This run uses the ASAP7 PDK with modified .lib files. The gates' delay, capacitance and power values were changed, so the results differ from those of the original ASAP7. The other PDK files (.lef, .gds, wire RC) are unchanged.

**config.mk**
```make
export PLATFORM = asap7
export DESIGN_NAME = rr_arb4
export DESIGN_NICKNAME = d
export VERILOG_FILES = /design/src/rtl/arb_pkg.sv /design/src/rtl/rr_pick.sv /design/src/rtl/rr_arb4.sv
export SDC_FILE = /design/constraint.sdc
export NUM_CORES = 1
export LEC_CHECK = 0
export BUFFER_PORTS_ARGS = -buffer_cell BUFx2_ASAP7_75t_R
export CORE_AREA = 0.5 0.5 4.6 4.8
export CORNER = TC
export DETAILED_ROUTE_END_ITERATION = 10
export DIE_AREA = 0 0 5.1 5.3
export PLACE_DENSITY_LB_ADDON = 0.12
export SLEW_MARGIN = 20
export SYNTH_ARGS = -nofsm -noshare
export SYNTH_HDL_FRONTEND = slang
export SYNTH_SLANG_ARGS = --single-unit
export TC_NLDM_LIB_FILES = /design/modified/asap7sc7p5t_AO_RVT_TT_nldm_211120.lib /design/modified/asap7sc7p5t_INVBUF_RVT_TT_nldm_220122.lib /design/modified/asap7sc7p5t_OA_RVT_TT_nldm_211120.lib /design/modified/asap7sc7p5t_SIMPLE_RVT_TT_nldm_211120.lib /design/modified/asap7sc7p5t_SEQ_RVT_TT_nldm_220123.lib
```
**constraint.sdc**
```tcl
# times in ps, capacitances in fF
create_clock -name clk -period 130 [get_ports clk]
set_clock_uncertainty 10 [all_clocks]
set_input_delay 26 -clock clk [delete_from_list [all_inputs] [get_ports clk]]
set_output_delay 26 -clock clk [all_outputs]
set_load 0.5 [all_outputs]
```
**src/rtl/arb_pkg.sv**
```systemverilog
// arb_pkg: shared sizes and FSM state encoding for the 4-way round-robin arbiter
package arb_pkg;
    localparam int N_REQ = 4;
    localparam int SEL_W = 2;
    typedef enum logic {
        IDLE  = 1'b0,
        GRANT = 1'b1
    } state_t;
endpackage

```
**src/rtl/rr_pick.sv**
```systemverilog
// rr_pick: rotating-priority encoder, first set req bit at or above ptr with wrap
module rr_pick
    import arb_pkg::*;
(
    input  logic [N_REQ-1:0] req,
    input  logic [SEL_W-1:0] ptr,
    output logic [SEL_W-1:0] idx,
    output logic             valid
);
    logic [SEL_W-1:0] j;
    // scan from the farthest offset down so the nearest set bit to ptr wins
    always_comb begin
        idx = '0;
        j   = '0;
        for (int i = N_REQ - 1; i >= 0; i--) begin
            j = ptr + SEL_W'(i);
            if (req[j]) idx = j;
        end
    end
    assign valid = |req;
endmodule

```
**src/rtl/rr_arb4.sv**
```systemverilog
// rr_arb4: 4-source round-robin grant FSM; ARB_TIMEOUT_EN adds a forced release after HOLD_MAX cycles
module rr_arb4
    import arb_pkg::*;
#(
    parameter int HOLD_MAX = 16
) (
    input  logic             clk,
    input  logic             rst_n,
    input  logic [N_REQ-1:0] req,
    input  logic             done,
    output logic [SEL_W-1:0] sel,
    output logic [N_REQ-1:0] gnt,
    output logic             busy,
    output logic             timeout
);
    state_t           state, nxt_state;
    logic [SEL_W-1:0] ptr, nxt_ptr, nxt_sel, pick_idx;
    logic             pick_valid, rel, expire, nxt_to;

    rr_pick u_pick (
        .req   (req),
        .ptr   (ptr),
        .idx   (pick_idx),
        .valid (pick_valid)
    );

    assign rel  = done | ~req[sel];
    assign busy = (state == GRANT);
    assign gnt  = busy ? (N_REQ'(1) << sel) : '0;

`ifdef ARB_TIMEOUT_EN
    localparam int CNT_W = $clog2(HOLD_MAX + 1);
    logic [CNT_W-1:0] cnt;
    assign expire = (cnt == CNT_W'(HOLD_MAX - 1)) & ~rel;
    // hold counter: zero outside GRANT so it starts fresh on each grant entry
    always_ff @(posedge clk or negedge rst_n) begin
        if (!rst_n) cnt <= '0;
        else        cnt <= busy ? cnt + 1'b1 : '0;
    end
    // timeout pulses for the one cycle following a forced release
    always_ff @(posedge clk or negedge rst_n) begin
        if (!rst_n) timeout <= 1'b0;
        else        timeout <= nxt_to;
    end
`else
    logic unused_hold;
    assign unused_hold = (HOLD_MAX > 0);
    assign expire      = 1'b0;
    assign timeout     = 1'b0;
`endif

    // next-state: grant the picked source from IDLE, release on done/req drop/expiry
    always_comb begin
        nxt_state = state;
        nxt_sel   = sel;
        nxt_ptr   = ptr;
        nxt_to    = 1'b0;
        if (state == IDLE) begin
            if (pick_valid) begin
                nxt_state = GRANT;
                nxt_sel   = pick_idx;
            end
        end else if (rel | expire) begin
            nxt_state = IDLE;
            nxt_ptr   = sel + 1'b1;
            nxt_to    = expire;
        end
    end

    // state, select and round-robin pointer registers
    always_ff @(posedge clk or negedge rst_n) begin
        if (!rst_n) begin
            state <= IDLE;
            sel   <= '0;
            ptr   <= '0;
        end else begin
            state <= nxt_state;
            sel   <= nxt_sel;
            ptr   <= nxt_ptr;
        end
    end
endmodule

```
**asap7_excerpts/config.mk**
```make
# Excerpt of asap7/config.mk
# The design's config.mk overrides what is set with ?=.
export DONT_USE_CELLS          = *x1p*_ASAP7* *xp*_ASAP7*
export DONT_USE_CELLS          += SDF* ICG*
export IO_PLACER_H             ?= M4
export IO_PLACER_V             ?= M5
export MIN_ROUTING_LAYER       ?= M2
export MIN_CLK_ROUTING_LAYER   ?= M4
export MAX_ROUTING_LAYER       ?= M7
```
**asap7_excerpts/tech.lef**
```lef
# Excerpt of asap7/lef/asap7_tech_1x_201209.lef
LAYER M2
  TYPE ROUTING ;
  DIRECTION HORIZONTAL ;
  WIDTH 0.018 ;
  PITCH 0.045 0.036 ;
END M2
LAYER M3
  TYPE ROUTING ;
  DIRECTION VERTICAL ;
  PITCH 0.036 ;
  WIDTH 0.018 ;
END M3
LAYER M4
  TYPE ROUTING ;
  DIRECTION HORIZONTAL ;
  PITCH 0.048 ;
  WIDTH 0.024 ;
END M4
LAYER M5
  TYPE ROUTING ;
  DIRECTION VERTICAL ;
  PITCH 0.048 ;
  WIDTH 0.024 ;
END M5
LAYER M6
  TYPE ROUTING ;
  DIRECTION HORIZONTAL ;
  PITCH 0.064 ;
  WIDTH 0.032 ;
END M6
LAYER M7
  TYPE ROUTING ;
  DIRECTION VERTICAL ;
  PITCH 0.064 ;
  WIDTH 0.032 ;
  TYPE ROUTING ;
  DIRECTION VERTICAL ;
END M7
# Excerpt of asap7/lef/asap7sc7p5t_28_R_1x_220121a.lef
SITE asap7sc7p5t
  CLASS CORE ;
  SIZE 0.054 BY 0.270 ;
END asap7sc7p5t
```
**asap7_excerpts/setRC.tcl**
```tcl
# Excerpt of asap7/setRC.tcl
# Resistance in kohm and capacitance in fF, per um of wire. Final timing uses extracted values instead.
set_layer_rc -layer M2 -resistance 4.62311E-02 -capacitance 1.84542E-01
set_layer_rc -layer M3 -resistance 3.63251E-02 -capacitance 1.53955E-01
set_layer_rc -layer M4 -resistance 2.03083E-02 -capacitance 1.89434E-01
set_layer_rc -layer M5 -resistance 1.93005E-02 -capacitance 1.71593E-01
set_layer_rc -layer M6 -resistance 1.18619E-02 -capacitance 1.76146E-01
set_layer_rc -layer M7 -resistance 1.25311E-02 -capacitance 1.47030E-01
set_wire_rc -signal -resistance 3.23151E-02 -capacitance 1.73323E-01
set_wire_rc -clock -resistance 5.13971E-02 -capacitance 1.44549E-01
```
**asap7_excerpts/modified/cells.lib**
```liberty
/* Modified .lib (not the original ASAP7 values) */
/* An excerpt, not the whole library; the values are the modified ones that the flow read. It holds,
   for a selection of cell families, the type with the most instances after synthesis of run 1. It
   also covers part of the worst setup path after layout of run 1. Delay tables are given for some
   arcs of that path, cut to the rows and columns near its slews and loads. The other tables are
   samples, cut to their first index points. Units and nominal conditions, the same in each file,
   are given once. Other cells, attributes and tables are omitted. */
/* /design/modified/asap7sc7p5t_AO_RVT_TT_nldm_211120.lib (modified) */
library (asap7sc7p5t_AO_RVT_TT_nldm_211120) {
  delay_model : table_lookup;
  capacitive_load_unit (1,ff);
  leakage_power_unit : "1pW";
  time_unit : "1ps";
  voltage_unit : "1V";
  nom_voltage : 0.7;
  lu_table_template (delay_template_7x7_x1) {
    variable_1 : input_net_transition;
    variable_2 : total_output_net_capacitance;
  }
  power_lut_template (power_template_7x7_x1) {
    variable_1 : input_transition_time;
    variable_2 : total_output_net_capacitance;
  }
  cell (AO21x1_ASAP7_75t_R) {
    area : 0.08748;
    leakage_power () {
      value : 106.773;
    }
    pin (Y) {
      direction : output;
      function : "(A1 * A2) + (B)";
      timing () {
        related_pin : "A1";
        timing_sense : positive_unate;
        timing_type : combinational;
        cell_rise (delay_template_7x7_x1) {
          index_1 ("5, 10, 20");
          index_2 ("0.72, 1.44");
          values ( \
            "9.42396, 11.2736", \
            "10.0502, 11.8989", \
            "11.2004, 13.0511" \
          );
        }
      }
      internal_power () {
        related_pin : "B";
        when : "(!A1 * !A2)";
        rise_power (power_template_7x7_x1) {
          index_1 ("5, 10, 20");
          index_2 ("0.72, 1.44, 2.88");
          values ( \
            "0.0778254, 0.080947, 0.0835026", \
            "0.0746222, 0.0775675, 0.0802171", \
            "0.0714837, 0.073966, 0.0773095" \
          );
        }
      }
    }
    pin (A1) {
      direction : input;
      capacitance : 0.611627;
      rise_capacitance : 0.611627;
      fall_capacitance : 0.602227;
    }
    pin (A2) {
      direction : input;
      capacitance : 0.627022;
      rise_capacitance : 0.627022;
      fall_capacitance : 0.626571;
    }
    pin (B) {
      direction : input;
      capacitance : 0.627811;
      rise_capacitance : 0.620961;
      fall_capacitance : 0.627811;
    }
  }
}
/* /design/modified/asap7sc7p5t_INVBUF_RVT_TT_nldm_220122.lib (modified) */
library (asap7sc7p5t_INVBUF_RVT_TT_nldm_211120) {
  lu_table_template (delay_template_7x7_x1) {
    variable_1 : input_net_transition;
    variable_2 : total_output_net_capacitance;
  }
  cell (BUFx3_ASAP7_75t_R) {
    area : 0.08748;
    leakage_power () {
      value : 231.239;
    }
    pin (Y) {
      direction : output;
      function : "A";
      timing () {
        related_pin : "A";
        timing_sense : positive_unate;
        timing_type : combinational;
        cell_rise (delay_template_7x7_x1) {
          index_1 ("10, 20, 40");
          index_2 ("1.44, 2.88");
          values ( \
            "11.2913, 12.872", \
            "13.4635, 15.0286", \
            "16.9139, 18.5255" \
          );
        }
      }
    }
    pin (A) {
      direction : input;
      capacitance : 0.73662;
      rise_capacitance : 0.73662;
      fall_capacitance : 0.736592;
    }
  }
  cell (INVx1_ASAP7_75t_R) {
    area : 0.04374;
    leakage_power () {
      value : 63.4369;
    }
    pin (Y) {
      direction : output;
      function : "!A";
      timing () {
        related_pin : "A";
        timing_sense : negative_unate;
        timing_type : combinational;
        cell_rise (delay_template_7x7_x1) {
          index_1 ("10, 20, 40");
          index_2 ("0.72, 1.44");
          values ( \
            "8.1774, 10.9189", \
            "10.8976, 14.3525", \
            "14.7485, 19.4567" \
          );
        }
      }
    }
    pin (A) {
      direction : input;
      capacitance : 0.681921;
      rise_capacitance : 0.681921;
      fall_capacitance : 0.681612;
    }
  }
}
/* /design/modified/asap7sc7p5t_OA_RVT_TT_nldm_211120.lib (modified) */
library (asap7sc7p5t_OA_RVT_TT_nldm_211120) {
  lu_table_template (delay_template_7x7_x1) {
    variable_1 : input_net_transition;
    variable_2 : total_output_net_capacitance;
  }
  cell (OAI21x1_ASAP7_75t_R) {
    area : 0.11664;
    leakage_power () {
      value : 159.697;
    }
    pin (Y) {
      direction : output;
      function : "(!A1 * !A2) + (!B)";
      timing () {
        related_pin : "A1";
        timing_sense : negative_unate;
        timing_type : combinational;
        cell_rise (delay_template_7x7_x1) {
          index_1 ("5, 10");
          index_2 ("0.72, 1.44");
          values ( \
            "8.98849, 11.4678", \
            "10.3083, 12.8125" \
          );
        }
      }
    }
    pin (A1) {
      direction : input;
      capacitance : 1.14577;
      rise_capacitance : 1.14577;
      fall_capacitance : 1.12996;
    }
    pin (A2) {
      direction : input;
      capacitance : 0.981072;
      rise_capacitance : 0.981072;
      fall_capacitance : 0.980995;
    }
    pin (B) {
      direction : input;
      capacitance : 1.28821;
      rise_capacitance : 1.28601;
      fall_capacitance : 1.28821;
    }
  }
}
/* /design/modified/asap7sc7p5t_SIMPLE_RVT_TT_nldm_211120.lib (modified) */
library (asap7sc7p5t_SIMPLE_RVT_TT_nldm_211120) {
  lu_table_template (delay_template_7x7_x1) {
    variable_1 : input_net_transition;
    variable_2 : total_output_net_capacitance;
  }
  power_lut_template (power_template_7x7_x1) {
    variable_1 : input_transition_time;
    variable_2 : total_output_net_capacitance;
  }
  cell (AND2x2_ASAP7_75t_R) {
    area : 0.08748;
    leakage_power () {
      value : 130.314;
    }
    pin (Y) {
      direction : output;
      function : "(A * B)";
      timing () {
        related_pin : "A";
        timing_sense : positive_unate;
        timing_type : combinational;
        cell_rise (delay_template_7x7_x1) {
          index_1 ("5, 10");
          index_2 ("1.44, 2.88");
          values ( \
            "13.1465, 15.5707", \
            "13.9659, 16.3828" \
          );
        }
      }
    }
    pin (A) {
      direction : input;
      capacitance : 0.521992;
      rise_capacitance : 0.521992;
      fall_capacitance : 0.507711;
    }
    pin (B) {
      direction : input;
      capacitance : 0.568428;
      rise_capacitance : 0.568107;
      fall_capacitance : 0.568428;
    }
  }
  cell (NAND2x1_ASAP7_75t_R) {
    area : 0.08748;
    leakage_power () {
      value : 109.483;
    }
    pin (Y) {
      direction : output;
      function : "(!A) + (!B)";
      timing () {
        related_pin : "A";
        timing_sense : negative_unate;
        timing_type : combinational;
        cell_rise (delay_template_7x7_x1) {
          index_1 ("5, 10, 20");
          index_2 ("0.72, 1.44");
          values ( \
            "9.96202, 12.8076", \
            "11.6088, 14.5478", \
            "15.1207, 18.0043" \
          );
        }
      }
    }
    pin (A) {
      direction : input;
      capacitance : 0.881263;
      rise_capacitance : 0.881263;
      fall_capacitance : 0.849034;
    }
    pin (B) {
      direction : input;
      capacitance : 0.881395;
      rise_capacitance : 0.88007;
      fall_capacitance : 0.881395;
    }
  }
  cell (NOR2x1_ASAP7_75t_R) {
    area : 0.08748;
    leakage_power () {
      value : 91.9103;
    }
    pin (Y) {
      direction : output;
      function : "(!A * !B)";
      timing () {
        related_pin : "A";
        timing_sense : negative_unate;
        timing_type : combinational;
        cell_rise (delay_template_7x7_x1) {
          index_1 ("5, 10, 20");
          index_2 ("0.72, 1.44");
          values ( \
            "9.4011, 12.243", \
            "10.9242, 13.7885", \
            "13.3423, 16.5296" \
          );
        }
      }
      internal_power () {
        related_pin : "B";
        rise_power (power_template_7x7_x1) {
          index_1 ("5, 10, 20");
          index_2 ("0.72, 1.44");
          values ( \
            "0.319313, 0.325571", \
            "0.30919, 0.318819", \
            "0.302239, 0.30737" \
          );
        }
      }
    }
    pin (A) {
      direction : input;
      capacitance : 1.15156;
      rise_capacitance : 1.1083;
      fall_capacitance : 1.15156;
    }
    pin (B) {
      direction : input;
      capacitance : 1.16976;
      rise_capacitance : 1.16976;
      fall_capacitance : 1.16692;
    }
  }
  cell (OR3x1_ASAP7_75t_R) {
    area : 0.08748;
    leakage_power () {
      value : 81.9928;
    }
    pin (Y) {
      direction : output;
      function : "(A) + (B) + (C)";
      timing () {
        related_pin : "C";
        timing_sense : positive_unate;
        timing_type : combinational;
        cell_fall (delay_template_7x7_x1) {
          index_1 ("20, 40");
          index_2 ("0.72, 1.44, 2.88");
          values ( \
            "30.5392, 34.0592, 39.8663", \
            "34.1534, 37.708, 43.5553" \
          );
        }
      }
    }
    pin (A) {
      direction : input;
      capacitance : 0.709811;
      rise_capacitance : 0.709811;
      fall_capacitance : 0.707294;
    }
    pin (B) {
      direction : input;
      capacitance : 0.663674;
      rise_capacitance : 0.650092;
      fall_capacitance : 0.663674;
    }
    pin (C) {
      direction : input;
      capacitance : 0.664018;
      rise_capacitance : 0.649168;
      fall_capacitance : 0.664018;
    }
  }
  cell (TIEHIx1_ASAP7_75t_R) {
    area : 0.04374;
    leakage_power () {
      value : 0.666393;
    }
    pin (H) {
      direction : output;
      function : "1";
    }
  }
  cell (XNOR2x2_ASAP7_75t_R) {
    area : 0.16038;
    leakage_power () {
      value : 295.671;
    }
    pin (Y) {
      direction : output;
      function : "(A * B) + (!A * !B)";
      timing () {
        related_pin : "A";
        timing_sense : positive_unate;
        timing_type : combinational;
        when : "B";
        cell_rise (delay_template_7x7_x1) {
          index_1 ("5, 10");
          index_2 ("1.44, 2.88");
          values ( \
            "13.183, 15.4078", \
            "13.8781, 16.1026" \
          );
        }
      }
    }
    pin (A) {
      direction : input;
      capacitance : 1.06992;
      rise_capacitance : 1.06523;
      fall_capacitance : 1.06992;
    }
    pin (B) {
      direction : input;
      capacitance : 1.03438;
      rise_capacitance : 1.03438;
      fall_capacitance : 0.919347;
    }
  }
}
/* /design/modified/asap7sc7p5t_SEQ_RVT_TT_nldm_220123.lib (modified) */
library (asap7sc7p5t_SEQ_RVT_TT_nldm_220123) {
  lu_table_template (delay_template_7x7) {
    variable_1 : input_net_transition;
    variable_2 : total_output_net_capacitance;
  }
  power_lut_template (passive_power_template_7x1) {
    variable_1 : input_transition_time;
  }
  cell (DFFASRHQNx1_ASAP7_75t_R) {
    area : 0.37908;
    leakage_power () {
      value : 181.79;
    }
    pin (QN) {
      direction : output;
      function : "IQN";
      timing () {
        related_pin : "CLK";
        timing_sense : non_unate;
        timing_type : rising_edge;
        cell_fall (delay_template_7x7) {
          index_1 ("5, 10");
          index_2 ("1.44, 2.88, 5.76");
          values ( \
            "45.3437, 52.4286, 62.9033", \
            "46.6892, 53.7774, 64.2521" \
          );
        }
      }
    }
    pin (CLK) {
      direction : input;
      capacitance : 0.425867;
      rise_capacitance : 0.425867;
      fall_capacitance : 0.424208;
      internal_power () {
        when : "(!D * !RESETN * !SETN * !QN)";
        rise_power (passive_power_template_7x1) {
          index_1 ("5, 10");
          values ( \
            "0.20026, 0.198081" \
          );
        }
      }
    }
    pin (D) {
      direction : input;
      capacitance : 0.516745;
      rise_capacitance : 0.516745;
      fall_capacitance : 0.514055;
    }
    pin (RESETN) {
      direction : input;
      capacitance : 0.680607;
      rise_capacitance : 0.680607;
      fall_capacitance : 0.678338;
    }
    pin (SETN) {
      direction : input;
      capacitance : 0.993094;
      rise_capacitance : 0.991061;
      fall_capacitance : 0.993094;
    }
    ff (IQN,IQNN) {
      clear : "!SETN";
      clocked_on : "CLK";
      next_state : "!D";
      preset : "!RESETN";
    }
  }
}
```
The following results are with the modified .lib, not the original.
## The excerpt's cells in the synthesized netlist of run 1

Cells by type:

| cell | count | total area (um^2) |
|---|---|---|
| DFFASRHQNx1 | 5 | 1.895 |
| AO21x1 | 5 | 0.437 |
| NOR2x1 | 4 | 0.350 |
| INVx1 | 4 | 0.175 |
| AND2x2 | 3 | 0.262 |
| BUFx3 | 3 | 0.262 |
| OR3x1 | 3 | 0.262 |
| OAI21x1 | 2 | 0.233 |
| NAND2x1 | 2 | 0.175 |
| XNOR2x2 | 1 | 0.160 |
| TIEHIx1 | 1 | 0.044 |
| types not in the excerpt (13) | 19 | 1.954 |
| total | 52 | 6.211 |

## Slew, load and delay along the final worst setup path of run 1

Loads are pin plus wire capacitance. Wire resistance can move a delay away from a plain table lookup.

| launch | value |
|---|---|
| kind | reg-to-output |
| launch clock arrival | 23.3 ps |

Arcs:

| cell | timing arc | edges | input wire delay (ps) | input slew (ps) | load capacitance (fF) | cell delay (ps) | arrival at the output (ps) |
|---|---|---|---|---|---|---|---|
| DFFASRHQNx1 | CLK to QN | rise to fall | 0.0 | 8.7 | 3.41 | 55.2 | 78.5 |
| OR3x1 | C to Y | fall to fall | 0.4 | 33.3 | 0.78 | 33.2 | 112.1 |
| INVx1 | A to Y | fall to rise | 0.1 | 12.2 | 0.78 | 9.0 | 121.2 |
| BUFx3 | A to Y | rise to rise | 0.1 | 10.1 | 0.63 | 10.4 | 131.6 |

| end of the path | value |
|---|---|
| arrival | 131.7 ps |
| required time | 94.0 ps |
| path slack | -37.7 ps |

The following results are with the modified .lib, not the original.
==> flow_summary.html, run 1 <==
<table>
<tr><th>Metric</th><th>Value</th></tr>
<tr><th colspan="2">Pwr</th></tr>
<tr><td>Internal</td><td>0.000447 W</td></tr>
<tr><td>LEAKAGE</td><td>9.07 nW</td></tr>
<tr><td>Share of power burned in registers</td><td>11.3%</td></tr>
<tr><td>Power density relative to cell area</td><td>61400 nW/um^2</td></tr>
<tr><td>Worst VDD drop</td><td>17.1 mV</td></tr>
<tr><td>Switching Share</td><td>33.7%</td></tr>
<tr><td>Clock share of power</td><td>9.6%</td></tr>
<tr><td>Net load switching power</td><td>0.000227 W</td></tr>
<tr><td>Comb power frac</td><td>79.2%</td></tr>
<tr><th colspan="2">Synthesis</th></tr>
<tr><td>Synth Cell Area</td><td>6.21 sq um</td></tr>
<tr><td>Count of yosys warnings during synthesis</td><td>1</td></tr>
<tr><td>Synth top area share</td><td>30.5%</td></tr>
<tr><td>Mean area per synthesized cell</td><td>0.119 sq um</td></tr>
<tr><td>Library cells used by synthesis</td><td>24</td></tr>
<tr><td>Biggest area contributors in the synthesized netlist</td><td>DFFASRHQNx1_ASAP7_75t_R 31%, AO21x1_ASAP7_75t_R 7.0%, AOI22x1_ASAP7_75t_R 7.0%, NOR2x1_ASAP7_75t_R 5.6%, AND2x2_ASAP7_75t_R 4.2%</td></tr>
<tr><td>Proportion of synthesized chip area in sequential cells</td><td>30.5%</td></tr>
<tr><td>Top cell type by total area after synthesis</td><td>DFFASRHQNx1_ASAP7_75t_R</td></tr>
<tr><td>Synth Register Bits</td><td>5</td></tr>
<tr><td>Cells after Synth</td><td>52</td></tr>
<tr><th colspan="2">Finish</th></tr>
<tr><td>Fill cell total of the finished layout</td><td>93</td></tr>
<tr><td>Number of antenna diodes</td><td>0</td></tr>
<tr><td>Nets</td><td>101</td></tr>
<tr><td>Layout cell share with drive strength beyond 1</td><td>60.2%</td></tr>
<tr><td>P&amp;R area growth vs syn</td><td>76.8%</td></tr>
<tr><th colspan="2">GRT</th></tr>
<tr><td>Vias in the first global route</td><td>619</td></tr>
<tr><td>Grt peak-use layer</td><td>M2</td></tr>
<tr><td>Global routing usage on M3</td><td>14.2%</td></tr>
<tr><td>Residual overflow from global routing</td><td>0</td></tr>
<tr><td>M4 GRT Util</td><td>3.36%</td></tr>
<tr><td>Maximum number of pins on one net before global-route repair</td><td>7</td></tr>
<tr><td>GR M2 Demand/Resource</td><td>16.2%</td></tr>
<tr><td>GR Util All Layers</td><td>7.38%</td></tr>
<tr><td>First-pass GRT wire length</td><td>237 microns</td></tr>
<tr><th colspan="2">Worst setup path</th></tr>
<tr><td>Kind of launch point of the worst setup path</td><td>flip-flop</td></tr>
<tr><td>Critical Path End Type</td><td>output pin</td></tr>
<tr><td>Minimum setup slack among reg-to-reg paths</td><td>-22 ps</td></tr>
<tr><td>Arr. time, crit path</td><td>132 ps</td></tr>
<tr><td>Maximum fanout along the worst path</td><td>3</td></tr>
<tr><td>Worst R2R End</td><td>ptr[1]$_DFFE_PN0P_</td></tr>
<tr><td>Worst setup path class</td><td>flip-flop to output pin</td></tr>
<tr><td>Reg-to-Reg Start</td><td>sel[0]$_DFFE_PN0P_</td></tr>
<tr><td>Required time reported for the critical path endpoint</td><td>94 ps</td></tr>
<tr><td>Logic depth of the worst register-to-register path</td><td>6</td></tr>
<tr><th colspan="2">Timing</th></tr>
<tr><td>Worst hold slack across all endpoints</td><td>5.17 ps</td></tr>
<tr><td>F_max</td><td>5960 MHz</td></tr>
<tr><td>Transition at the pin with the smallest max-transition slack</td><td>34.9 ps</td></tr>
<tr><td>RSZ-0062 raised after global routing</td><td>true</td></tr>
<tr><td>Final period util</td><td>129%</td></tr>
<tr><td>Final worst-path setup slack</td><td>-37.7 ps</td></tr>
<tr><td>Final-report setup violation count</td><td>12</td></tr>
<tr><td>Slew Limit Fails</td><td>0</td></tr>
<tr><td>Worst-case headroom to the max-slew limit</td><td>89.1%</td></tr>
<tr><td>Total Negative Setup Slacks</td><td>-278 ps</td></tr>
<tr><td>Fin. Hold Viols</td><td>0</td></tr>
<tr><td>Minimum period implied by the final worst setup slack</td><td>168 ps</td></tr>
<tr><th colspan="2">Routing</th></tr>
<tr><td>Post-DRT Antenna Nets</td><td>0</td></tr>
<tr><td>WL per Instance</td><td>1.22 microns</td></tr>
<tr><td>Vias</td><td>630</td></tr>
<tr><td>DRC Markers</td><td>0</td></tr>
<tr><td>Via density</td><td>5.12</td></tr>
<tr><td>DR iter-0 viols</td><td>7</td></tr>
<tr><td>Pre-Repair DR Iteration Count</td><td>2</td></tr>
<tr><td>Aggregate routed wire length</td><td>150 microns</td></tr>
<tr><th colspan="2">Floorplanning</th></tr>
<tr><td>I/O pin count</td><td>15</td></tr>
<tr><td>Die ar.</td><td>27.0 sq um</td></tr>
<tr><td>Die height</td><td>5.30 microns</td></tr>
<tr><td>Starting density of the core</td><td>37.9%</td></tr>
<tr><td>Number of standard-cell rows in the floorplan</td><td>15</td></tr>
<tr><td>Core region area</td><td>16.4 sq um</td></tr>
<tr><td>Overall die width</td><td>5.10 microns</td></tr>
<tr><th colspan="2">Min path</th></tr>
<tr><td>Worst min-delay path category</td><td>input pin to async pin</td></tr>
<tr><th colspan="2">Clocking</th></tr>
<tr><td>TritonCTS clock tree</td><td>done</td></tr>
<tr><td>CTS Buffer Depth</td><td>2</td></tr>
<tr><td>Clock edge transition at the registers on the reported setup and hold paths</td><td>9 ps</td></tr>
<tr><td>Total number of H-tree levels</td><td>1</td></tr>
<tr><td>Latest clock arrival within the worst-skew pair</td><td>23 ps</td></tr>
<tr><td>Num Clock Sinks</td><td>5</td></tr>
<tr><td>Number of buffers created by CTS</td><td>3</td></tr>
<tr><td>Buffer type at the clock tree root</td><td>BUFx2_ASAP7_75t_R</td></tr>
<tr><th colspan="2">Status</th></tr>
<tr><td>Failing checks</td><td>setup timing</td></tr>
<tr><td>Status</td><td>finished, violations left</td></tr>
<tr><th colspan="2">Placement</th></tr>
<tr><td>Final estimated routing congestion in global placement</td><td>0.512</td></tr>
<tr><td>Count of buffers inserted at the top-level ports</td><td>13</td></tr>
<tr><td>Final HPWL from detailed placement</td><td>99.1 microns</td></tr>
<tr><td>Pre-CTS worst setup slack</td><td>-16.7 ps</td></tr>
<tr><th colspan="2">Flow run</th></tr>
<tr><td>Max-capacitance violation count</td><td>0</td></tr>
</table>
==> final cells by class <==
class	instances	area [sq um]	share of cell area, %
Sequential cell	5	1.90	17.3
Tie cell	6	0.262	2.39
Clock buffer	4	0.292	2.66
Tap cell	30	0.875	7.97
Inverter	7	0.365	3.32
Multi-Input combinational cell	34	3.83	34.9
Timing Repair Buffer	37	3.46	31.5
==> cell families (layout without fill, tap and decap cells) <==
logic type | Yosys count | count (layout) | synth area share [%]
AOI/OAI and AO/OA | 14 | 14 | 26.1
buffers and inverters | 11 | 48 | 11.0
xor gates and xnor gates | 1 | 1 | 2.58
and+or+nand+nor | 19 | 19 | 28.4
other | 2 | 6 | 1.41
DFF | 5 | 5 | 30.5
==> per-layer routing <==
| metal | vias up | routed length (microns) |
|---|---|---|
| M7 | - | 0 |
| M6 | 0 | 0 |
| M5 | 0 | 4 |
| M4 | 10 | 11 |
| M3 | 35 | 78 |
| M2 | 335 | 55 |
| M1 | 250 | - |
==> synth_stat cells, drive strengths merged <==
library cell / instances
AND2: 3
AO221: 1
OR2: 1
OAI21: 2
AND3: 3
TIELO: 1
NOR2: 4
AOI22: 3
TIEHI: 1
INV: 7
OR3: 3
AO21: 6
XNOR2: 1
OA211: 1
AND5: 1
AO22: 1
DFFASRHQN: 5
BUF: 4
OR4: 1
NAND2: 3
==> sequential cells by signal (all words and copies together), names as in the netlist <==
register and flops:
ptr 2, sel 2, busy 1
==> what timing repair did <==
action	CTS	global route
pin swaps	9	11
setup buffers	6	4
gates cloned	0	0
resized for setup	12	8
hold buffers	2	0
endpoints found under the setup margin	12	12
hold endpoints to repair	5	0
==> layout by cell type (no fill, tap or decap) <==
cell type,n
AND2x2_ASAP7_75t_R,1
AND2x4_ASAP7_75t_R,2
AND3x1_ASAP7_75t_R,3
AND5x1_ASAP7_75t_R,1
AO21x1_ASAP7_75t_R,5
AO21x2_ASAP7_75t_R,1
AO221x1_ASAP7_75t_R,1
AO22x2_ASAP7_75t_R,1
AOI22x1_ASAP7_75t_R,3
BUFx2_ASAP7_75t_R,13
BUFx3_ASAP7_75t_R,22
BUFx6f_ASAP7_75t_R,6
DFFASRHQNx1_ASAP7_75t_R,5
INVx1_ASAP7_75t_R,4
INVx2_ASAP7_75t_R,2
INVx3_ASAP7_75t_R,1
NAND2x1_ASAP7_75t_R,2
NAND2x2_ASAP7_75t_R,1
NOR2x1_ASAP7_75t_R,1
NOR2x2_ASAP7_75t_R,3
OA211x2_ASAP7_75t_R,1
OAI21x1_ASAP7_75t_R,2
OR2x2_ASAP7_75t_R,1
OR3x1_ASAP7_75t_R,3
OR4x1_ASAP7_75t_R,1
TIEHIx1_ASAP7_75t_R,5
TIELOx1_ASAP7_75t_R,1
XNOR2x2_ASAP7_75t_R,1
==> power by group through the flow <==
stage	combinational, W	clock [W]	sequential (W)
2_1_floorplan	0.000234	0	0.0000837
3_3_place_gp	0.000356	0	0.0000781
3_5_place_dp	0.000357	0	0.0000783
4_1_cts	0.000461	0.0000649	0.0000755
5_1_grt	0.000551	0.0000667	0.0000766
6_report	0.000534	0.0000646	0.0000759
==> how the worst max path moves through the flow <==
stage | from | to | slack, ps | cells after the start
6_report | busy$_DFF_PN0_ | gnt[3] | -38 | 3
5_1_grt | busy$_DFF_PN0_ | gnt[3] | -41 | 3
3_5_place_dp | ptr[1]$_DFFE_PN0P_ | sel[0]$_DFFE_PN0P_ | -17 | 5
3_3_place_gp | ptr[1]$_DFFE_PN0P_ | sel[0]$_DFFE_PN0P_ | -17 | 5
2_1_floorplan | sel[1]$_DFFE_PN0P_ | ptr[0]$_DFFE_PN0P_ | -21 | 4
4_1_cts | busy$_DFF_PN0_ | gnt[3] | -36 | 3
==> critical path, stage by stage, from the launching register on <==
cell	delay [ps]
DFFASRHQNx1_ASAP7_75t_R	55
OR3x1_ASAP7_75t_R	33
INVx1_ASAP7_75t_R	9
BUFx3_ASAP7_75t_R	10
==> through the flow <==
step / util, % / area [sq um] / total power, W / std cells
floorplan: - / 6.39 / 0.000318 / 56
global placement: 54.4 / 8.92 / 0.000435 / 107
detailed placement: 54.4 / 8.92 / 0.000435 / 107
CTS: 62.6 / 10.3 / 0.000602 / 119
global route: 66.9 / 11.0 / 0.000695 / 123
finish: 66.9 / 11.0 / 0.000674 / 123
Power figures use the tool's default switching activity.
==> run 2, diff against run 1 <==
- MAX_ROUTING_LAYER: unset -> M5
The following results are with the modified .lib, not the original.
==> flow_summary.html, run 2 (same netlist as run 1, synthesis figures left out) <==
<table>
<tr><th>Metric</th><th>Value</th></tr>
<tr><th colspan="2">Status</th></tr>
<tr><td>Status</td><td>finished, violations left</td></tr>
<tr><td>Failing checks</td><td>setup timing</td></tr>
<tr><th colspan="2">Pwr</th></tr>
<tr><td>Comb power frac</td><td>77.9%</td></tr>
<tr><td>Internal</td><td>0.000423 W</td></tr>
<tr><td>Clock share of power</td><td>10.0%</td></tr>
<tr><td>Power density relative to cell area</td><td>59800 nW/um^2</td></tr>
<tr><td>Design Power</td><td>0.000642 W</td></tr>
<tr><td>Switching Share</td><td>34.1%</td></tr>
<tr><td>LEAKAGE</td><td>8.58 nW</td></tr>
<tr><td>Share of power burned in registers</td><td>12.1%</td></tr>
<tr><td>Worst VDD drop</td><td>14.2 mV</td></tr>
<tr><td>Net load switching power</td><td>0.000219 W</td></tr>
<tr><th colspan="2">Timing</th></tr>
<tr><td>Minimum period implied by the final worst setup slack</td><td>168 ps</td></tr>
<tr><td>Final period util</td><td>129%</td></tr>
<tr><td>Fin. Hold Viols</td><td>0</td></tr>
<tr><td>Slew Limit Fails</td><td>0</td></tr>
<tr><td>F_max</td><td>5950 MHz</td></tr>
<tr><td>Worst hold slack across all endpoints</td><td>5.46 ps</td></tr>
<tr><td>Final-report setup violation count</td><td>12</td></tr>
<tr><td>Transition at the pin with the smallest max-transition slack</td><td>34.5 ps</td></tr>
<tr><td>Final worst-path setup slack</td><td>-38.1 ps</td></tr>
<tr><td>Worst-case headroom to the max-slew limit</td><td>89.2%</td></tr>
<tr><td>Total Negative Setup Slacks</td><td>-278 ps</td></tr>
<tr><td>RSZ-0062 raised after global routing</td><td>true</td></tr>
<tr><th colspan="2">Floorplanning</th></tr>
<tr><td>Core region area</td><td>16.4 sq um</td></tr>
<tr><td>Overall die width</td><td>5.10 microns</td></tr>
<tr><td>I/O pin count</td><td>15</td></tr>
<tr><td>Starting density of the core</td><td>37.9%</td></tr>
<tr><td>Number of standard-cell rows in the floorplan</td><td>15</td></tr>
<tr><td>Die height</td><td>5.30 microns</td></tr>
<tr><td>Die ar.</td><td>27.0 sq um</td></tr>
<tr><th colspan="2">GRT</th></tr>
<tr><td>Vias in the first global route</td><td>561</td></tr>
<tr><td>First-pass GRT wire length</td><td>219 microns</td></tr>
<tr><td>GR Util All Layers</td><td>9.14%</td></tr>
<tr><td>Maximum number of pins on one net before global-route repair</td><td>8</td></tr>
<tr><td>Residual overflow from global routing</td><td>0</td></tr>
<tr><th colspan="2">Clocking</th></tr>
<tr><td>Num Clock Sinks</td><td>5</td></tr>
<tr><td>Total number of H-tree levels</td><td>1</td></tr>
<tr><td>Latest clock arrival within the worst-skew pair</td><td>23 ps</td></tr>
<tr><td>TritonCTS clock tree</td><td>done</td></tr>
<tr><td>Number of buffers created by CTS</td><td>3</td></tr>
<tr><td>Clock edge transition at the registers on the reported setup and hold paths</td><td>8 ps</td></tr>
<tr><td>Buffer type at the clock tree root</td><td>BUFx2_ASAP7_75t_R</td></tr>
<tr><td>CTS Buffer Depth</td><td>2</td></tr>
<tr><th colspan="2">Routing</th></tr>
<tr><td>Via density</td><td>4.95</td></tr>
<tr><td>M3 routed WL</td><td>77 microns</td></tr>
<tr><td>Aggregate routed wire length</td><td>147 microns</td></tr>
<tr><td>DRC Markers</td><td>0</td></tr>
<tr><td>WL per Instance</td><td>1.19 microns</td></tr>
<tr><td>M4 wire len</td><td>6 microns</td></tr>
<tr><td>Vias</td><td>614</td></tr>
<tr><td>Wl on M2</td><td>55 microns</td></tr>
<tr><td>Pre-Repair DR Iteration Count</td><td>1</td></tr>
<tr><td>DR iter-0 viols</td><td>0</td></tr>
<tr><td>Post-DRT Antenna Nets</td><td>0</td></tr>
<tr><th colspan="2">Worst setup path</th></tr>
<tr><td>Maximum fanout along the worst path</td><td>4</td></tr>
<tr><td>Critical Path End Type</td><td>output pin</td></tr>
<tr><td>Delay of the slowest cell on the worst path</td><td>42 ps</td></tr>
<tr><td>Critical-path cell list</td><td>BUFx3 -&gt; OR3x1 -&gt; INVx1 -&gt; BUFx3</td></tr>
<tr><td>Slowest stage cell on the critical path</td><td>DFFASRHQNx1_ASAP7_75t_R</td></tr>
<tr><td>Arr. time, crit path</td><td>132 ps</td></tr>
<tr><td>Number of buffers and inverters on the critical path</td><td>3</td></tr>
<tr><td>Worst setup path class</td><td>flip-flop to output pin</td></tr>
<tr><td>Most repeated library cell on the critical path</td><td>BUFx3_ASAP7_75t_R</td></tr>
<tr><td>Kind of launch point of the worst setup path</td><td>flip-flop</td></tr>
<tr><td>Required time reported for the critical path endpoint</td><td>94 ps</td></tr>
<tr><td>Cell type group with the largest total delay on the critical path</td><td>flip-flops</td></tr>
<tr><th colspan="2">Finish</th></tr>
<tr><td>Number of antenna diodes</td><td>0</td></tr>
<tr><td>Nets</td><td>102</td></tr>
<tr><td>Commonest non-fill, non-tap cells in the layout</td><td>29 x BUFx3_ASAP7_75t_R, 12 x BUFx2_ASAP7_75t_R, 5 x AO21x1_ASAP7_75t_R, 5 x DFFASRHQNx1_ASAP7_75t_R, 5 x TIEHIx1_ASAP7_75t_R</td></tr>
<tr><td>Fin area</td><td>10.7 sq um</td></tr>
<tr><td>Most common cell after layout, fill and taps aside</td><td>BUFx3_ASAP7_75t_R</td></tr>
<tr><td>Layout cell share with drive strength beyond 1</td><td>59.6%</td></tr>
<tr><td>P&amp;R area growth vs syn</td><td>73.0%</td></tr>
<tr><th colspan="2">Placement</th></tr>
<tr><td>Count of buffers inserted at the top-level ports</td><td>13</td></tr>
<tr><td>Final HPWL from detailed placement</td><td>102 microns</td></tr>
<tr><td>Standard cell area after detailed placement</td><td>8.92 sq um</td></tr>
<tr><td>Final estimated routing congestion in global placement</td><td>0.569</td></tr>
<tr><th colspan="2">Min path</th></tr>
<tr><td>Worst min-delay path category</td><td>input pin to async pin</td></tr>
<tr><th colspan="2">Flow run</th></tr>
<tr><td>Max-capacitance violation count</td><td>0</td></tr>
</table>
-- run 2: final timing paths --
path | from | endpoint | slack [ps] | cells past startpoint
setup / recovery | sel[0]$_DFFE_PN0P_ | gnt[3] | -38 | 4
max in group asynchronous | rst_n | sel[1]$_DFFE_PN0P_ | 93 | 3
hold reg to reg | ptr[0]$_DFFE_PN0P_ | ptr[0]$_DFFE_PN0P_ | 50 | 3
hold / removal | rst_n | sel[0]$_DFFE_PN0P_ | 5 | 3
min in group clk | done | ptr[0]$_DFFE_PN0P_ | 20 | 4
setup reg to reg | sel[0]$_DFFE_PN0P_ | ptr[1]$_DFFE_PN0P_ | -25 | 6
-- run 2: cell type report --
type                    instances  area, sq um
fillers                        95         5.66
multi-input cells              34         3.78
repair buffers                 38         3.27
flip-flops and latches          5         1.90
well taps                      30        0.875
inverters                       7        0.379
clock buffers                   4        0.292
tie cells                       6        0.262
-- run 2: per-layer routing --
layer	vias to the layer above	share of wire, %	GRT usage (%)
M1	252	-	-
M2	330	37	15.1
M3	22	52	13.2
M4	10	4.1	3.01
M5	0	4.8	3.33
M6	0	0	-
M7	-	0	-
-- run 2: power by group through the flow --
stage / combinational (W) / sequential (W) / clock [W]
6_report: 0.000500 / 0.0000780 / 0.0000640
5_1_grt: 0.000515 / 0.0000789 / 0.0000666
4_1_cts: 0.000419 / 0.0000785 / 0.0000642
3_5_place_dp: 0.000356 / 0.0000788 / 0
3_3_place_gp: 0.000356 / 0.0000781 / 0
2_1_floorplan: 0.000234 / 0.0000837 / 0
-- run 2: worst reg2reg max path, stage by stage (launching register included) --
cell                     delay, ps
DFFASRHQNx1_ASAP7_75t_R         42
BUFx3_ASAP7_75t_R               18
BUFx6f_ASAP7_75t_R              14
AND2x4_ASAP7_75t_R              12
AO21x1_ASAP7_75t_R              14
AO221x1_ASAP7_75t_R             22
AOI22x1_ASAP7_75t_R              8
-- run 2: timing repair --
item / CTS / global route
endpoints found under the setup margin: 12 / 12
resized for setup: 7 / 8
hold buffers: 2 / 0
setup buffers: 5 / 6
pin swaps: 10 / 12
endpoints found under the hold margin: 5 / 0
-- run 2: through the flow --
step / cells / util [%] / setup WS, ps
after floorplan: 56 / - / -21.5
after global placement: 107 / 54.4 / -16.9
after detailed placement: 107 / 54.4 / -16.5
after CTS: 118 / 60.4 / -37.9
after global routing: 124 / 65.5 / -40.8
final: 124 / 65.5 / -38.1
==> run 3, diff against run 2 <==
- ABC_AREA: unset -> 1
- CORE_AREA: 0.5 0.5 4.6 4.8 -> unset
- CORE_MARGIN: unset -> 0.5
- CORE_UTILIZATION: unset -> 48
- DIE_AREA: 0 0 5.1 5.3 -> unset
- SETUP_SLACK_MARGIN: unset -> 30.0
The following results are with the modified .lib, not the original.
==> flow_summary.html, run 3 <==
<table>
<tr><th>Metric</th><th>Value</th></tr>
<tr><th colspan="2">Status</th></tr>
<tr><td>Status</td><td>finished, violations left</td></tr>
<tr><td>Failing checks</td><td>setup timing</td></tr>
<tr><th colspan="2">GRT</th></tr>
<tr><td>Maximum number of pins on one net before global-route repair</td><td>9</td></tr>
<tr><td>Residual overflow from global routing</td><td>0</td></tr>
<tr><td>GR Util All Layers</td><td>12.8%</td></tr>
<tr><td>Vias in the first global route</td><td>811</td></tr>
<tr><td>First-pass GRT wire length</td><td>345 microns</td></tr>
<tr><th colspan="2">Worst setup path</th></tr>
<tr><td>Cell type group with the largest total delay on the critical path</td><td>flip-flops</td></tr>
<tr><td>Required time reported for the critical path endpoint</td><td>129 ps</td></tr>
<tr><td>Arr. time, crit path</td><td>171 ps</td></tr>
<tr><td>Slowest stage cell on the critical path</td><td>DFFASRHQNx1_ASAP7_75t_R</td></tr>
<tr><td>Delay of the slowest cell on the worst path</td><td>43 ps</td></tr>
<tr><td>Worst setup path class</td><td>flip-flop to flip-flop</td></tr>
<tr><td>Critical Path Start</td><td>sel[0]$_DFFE_PN0P_</td></tr>
<tr><td>Reg-to-Reg Start</td><td>sel[0]$_DFFE_PN0P_</td></tr>
<tr><td>Minimum setup slack among reg-to-reg paths</td><td>-42 ps</td></tr>
<tr><td>Critical-path cell list</td><td>BUFx3 -&gt; AND2x4 -&gt; AO21x1 -&gt; AND2x4 -&gt; OAI21x1 -&gt; BUFx3 -&gt; AOI21x1 -&gt; AOI21x1</td></tr>
<tr><td>Maximum fanout along the worst path</td><td>4</td></tr>
<tr><td>Critical Path End Type</td><td>flip-flop</td></tr>
<tr><td>Number of buffers and inverters on the critical path</td><td>2</td></tr>
<tr><td>Kind of launch point of the worst setup path</td><td>flip-flop</td></tr>
<tr><th colspan="2">Routing</th></tr>
<tr><td>M3 routed WL</td><td>140 microns</td></tr>
<tr><td>Vias</td><td>880</td></tr>
<tr><td>M4 wire len</td><td>19 microns</td></tr>
<tr><td>Pre-Repair DR Iteration Count</td><td>2</td></tr>
<tr><td>Aggregate routed wire length</td><td>249 microns</td></tr>
<tr><td>Via density</td><td>5.50</td></tr>
<tr><td>DRC Markers</td><td>0</td></tr>
<tr><td>Wl on M2</td><td>85 microns</td></tr>
<tr><td>Post-DRT Antenna Nets</td><td>0</td></tr>
<tr><td>DR iter-0 viols</td><td>10</td></tr>
<tr><td>WL per Instance</td><td>1.56 microns</td></tr>
<tr><th colspan="2">Floorplanning</th></tr>
<tr><td>Number of standard-cell rows in the floorplan</td><td>15</td></tr>
<tr><td>Die height</td><td>5.34 microns</td></tr>
<tr><td>Die ar.</td><td>28.5 sq um</td></tr>
<tr><td>Core region area</td><td>17.3 sq um</td></tr>
<tr><td>Starting density of the core</td><td>52.2%</td></tr>
<tr><td>Overall die width</td><td>5.34 microns</td></tr>
<tr><td>I/O pin count</td><td>15</td></tr>
<tr><th colspan="2">Timing</th></tr>
<tr><td>F_max</td><td>5800 MHz</td></tr>
<tr><td>Worst-case headroom to the max-slew limit</td><td>86.6%</td></tr>
<tr><td>Transition at the pin with the smallest max-transition slack</td><td>42.9 ps</td></tr>
<tr><td>Final worst-path setup slack</td><td>-42.5 ps</td></tr>
<tr><td>Total Negative Setup Slacks</td><td>-436 ps</td></tr>
<tr><td>Fin. Hold Viols</td><td>0</td></tr>
<tr><td>Minimum period implied by the final worst setup slack</td><td>172 ps</td></tr>
<tr><td>Slew Limit Fails</td><td>0</td></tr>
<tr><td>RSZ-0062 raised after global routing</td><td>true</td></tr>
<tr><td>Final period util</td><td>133%</td></tr>
<tr><td>Final-report setup violation count</td><td>12</td></tr>
<tr><th colspan="2">Clocking</th></tr>
<tr><td>TritonCTS clock tree</td><td>done</td></tr>
<tr><td>Latest clock arrival within the worst-skew pair</td><td>23 ps</td></tr>
<tr><td>Total number of H-tree levels</td><td>1</td></tr>
<tr><td>Number of buffers created by CTS</td><td>3</td></tr>
<tr><td>Num Clock Sinks</td><td>5</td></tr>
<tr><td>CTS Buffer Depth</td><td>2</td></tr>
<tr><td>Clock edge transition at the registers on the reported setup and hold paths</td><td>9 ps</td></tr>
<tr><td>Buffer type at the clock tree root</td><td>BUFx2_ASAP7_75t_R</td></tr>
<tr><th colspan="2">Finish</th></tr>
<tr><td>Nets</td><td>138</td></tr>
<tr><td>Commonest non-fill, non-tap cells in the layout</td><td>27 x BUFx3_ASAP7_75t_R, 13 x BUFx6f_ASAP7_75t_R, 12 x BUFx2_ASAP7_75t_R</td></tr>
<tr><td>Most common cell after layout, fill and taps aside</td><td>BUFx3_ASAP7_75t_R</td></tr>
<tr><td>Number of antenna diodes</td><td>0</td></tr>
<tr><td>Final cell count without fillers</td><td>160</td></tr>
<tr><td>P&amp;R area growth vs syn</td><td>70.6%</td></tr>
<tr><td>Fin area</td><td>15.4 sq um</td></tr>
<tr><td>Layout cell share with drive strength beyond 1</td><td>59.2%</td></tr>
<tr><th colspan="2">Placement</th></tr>
<tr><td>Count of buffers inserted at the top-level ports</td><td>13</td></tr>
<tr><td>Placed cells</td><td>141</td></tr>
<tr><td>Final HPWL from detailed placement</td><td>151 microns</td></tr>
<tr><td>Standard cell area after detailed placement</td><td>12.7 sq um</td></tr>
<tr><td>Final estimated routing congestion in global placement</td><td>0.505</td></tr>
<tr><td>Pre-CTS worst setup slack</td><td>-36.5 ps</td></tr>
<tr><th colspan="2">Synthesis</th></tr>
<tr><td>Count of yosys warnings during synthesis</td><td>1</td></tr>
<tr><td>Top cell type by total area after synthesis</td><td>DFFASRHQNx1_ASAP7_75t_R</td></tr>
<tr><td>Proportion of synthesized chip area in sequential cells</td><td>21.0%</td></tr>
<tr><td>Cells after Synth</td><td>76</td></tr>
<tr><td>Biggest area contributors in the synthesized netlist</td><td>DFFASRHQNx1_ASAP7_75t_R 21%, AOI21x1_ASAP7_75t_R 14%, NAND2x1_ASAP7_75t_R 7.8%, AO21x1_ASAP7_75t_R 6.8%, AND2x4_ASAP7_75t_R 6.5%</td></tr>
<tr><td>Fraction of registers with async set/reset</td><td>100%</td></tr>
<tr><td>Mean area per synthesized cell</td><td>0.119 sq um</td></tr>
<tr><td>Post-synth top cells</td><td>11 x AOI21x1_ASAP7_75t_R, 8 x NAND2x1_ASAP7_75t_R, 7 x AO21x1_ASAP7_75t_R, 7 x INVx1_ASAP7_75t_R</td></tr>
<tr><td>Synth top area share</td><td>21.0%</td></tr>
<tr><td>Synth Register Bits</td><td>5</td></tr>
<tr><td>Primary flip-flop cell chosen by synthesis mapping</td><td>DFFASRHQNx1_ASAP7_75t_R</td></tr>
<tr><td>Library cells used by synthesis</td><td>26</td></tr>
<tr><td>Synth Cell Area</td><td>9.03 sq um</td></tr>
<tr><td>Most common cell in the netlist</td><td>AOI21x1_ASAP7_75t_R</td></tr>
<tr><th colspan="2">Min path</th></tr>
<tr><td>Worst min-delay path category</td><td>input pin to async pin</td></tr>
<tr><th colspan="2">Flow run</th></tr>
<tr><td>Max-capacitance violation count</td><td>0</td></tr>
<tr><th colspan="2">Pwr</th></tr>
<tr><td>LEAKAGE</td><td>14.3 nW</td></tr>
<tr><td>Worst VDD drop</td><td>26.4 mV</td></tr>
<tr><td>Power density relative to cell area</td><td>70900 nW/um^2</td></tr>
</table>
-- run 3: changes by cell type after synthesis, sizes merged, moves of 2 or more --
cell,change
OR3,-3
OAI21,+3
NOR2,-4
AOI22,-3
AND3,+2
NAND2,+7
AO21,+2
AOI21,+11
INV,+6
AND2,+6
-- run 3: path summary, 6_finish.rpt --
check                                     endpoint  cells past startpoint
worst max-delay path            ptr[0]$_DFFE_PN0P_                      8
worst min-delay path            sel[0]$_DFFE_PN0P_                      3
worst max register to register  ptr[0]$_DFFE_PN0P_                      8
worst min register to register      busy$_DFF_PN0_                      2
max in group asynchronous       ptr[0]$_DFFE_PN0P_                      3
min in group clk                    busy$_DFF_PN0_                      5
-- run 3: routing by layer --
metal | part of all wire (%) | vias up | GRT usage [%]
M6 | 0 | 0 | -
M3 | 56 | 44 | 21.8
M4 | 7.6 | 6 | 3.51
M5 | 1.6 | 0 | 1.74
M7 | 0 | - | -
M1 | - | 345 | -
M2 | 34 | 485 | 20.6
-- run 3: report_power, final --
| part | leakage [nW] | total [W] | internal, W | switching, W |
|---|---|---|---|---|
| logic | 13.4 | 0.000943 | 0.000569 | 0.000375 |
| registers | 0.562 | 0.0000846 | 0.0000623 | 0.0000223 |
| clock network | 0.308 | 0.0000638 | 0.0000447 | 0.0000191 |
| total | 14.3 | 0.00109 | 0.000676 | 0.000416 |
-- run 3: cells by family after synthesis --
logic type | after synthesis | synth area share (%)
AO/OA/AOI/OAI | 27 | 33.6
AND/OR/NAND/NOR | 25 | 28.4
buffers and inverters | 16 | 14.1
flip-flops | 5 | 21.0
other | 2 | 0.969
XOR/XNOR | 1 | 1.94
-- run 3: cell type report --
cell class / instances / area (sq um)
multi-input cells: 53 / 6.27
repair buffers: 49 / 4.96
flip-flops and latches: 5 / 1.90
fillers: 61 / 1.88
well taps: 30 / 0.875
inverters: 13 / 0.846
clock buffers: 4 / 0.292
tie cells: 6 / 0.262
-- run 3: worst register-to-register path, stage by stage, from the launching register on --
cell and delay (ps):
DFFASRHQNx1_ASAP7_75t_R 43, BUFx3_ASAP7_75t_R 18, AND2x4_ASAP7_75t_R 15, AO21x1_ASAP7_75t_R 13, AND2x4_ASAP7_75t_R 12, OAI21x1_ASAP7_75t_R 17
BUFx3_ASAP7_75t_R 17, AOI21x1_ASAP7_75t_R 7, AOI21x1_ASAP7_75t_R 6
-- run 3: timing repair --
item | CTS | global route
hold buffers | 2 | 0
hold endpoints to repair | 5 | 0
setup buffers | 6 | 7
resized for setup | 13 | 10
pin swaps | 5 | 8
setup endpoints to repair | 12 | 12
gates cloned | 0 | 0
-- run 3: per-stage QoR --
step | hold WS, ps | utilization (%) | power [W]
after global routing | 6.03 | 89.1 | 0.00112
after CTS | 5.47 | 82.6 | 0.000959
after detailed placement | 11.4 | 73.3 | 0.000766
after floorplan | -0.507 | - | 0.000546
after global placement | 11.2 | 73.3 | 0.000760
final | 6.34 | 89.1 | 0.00109
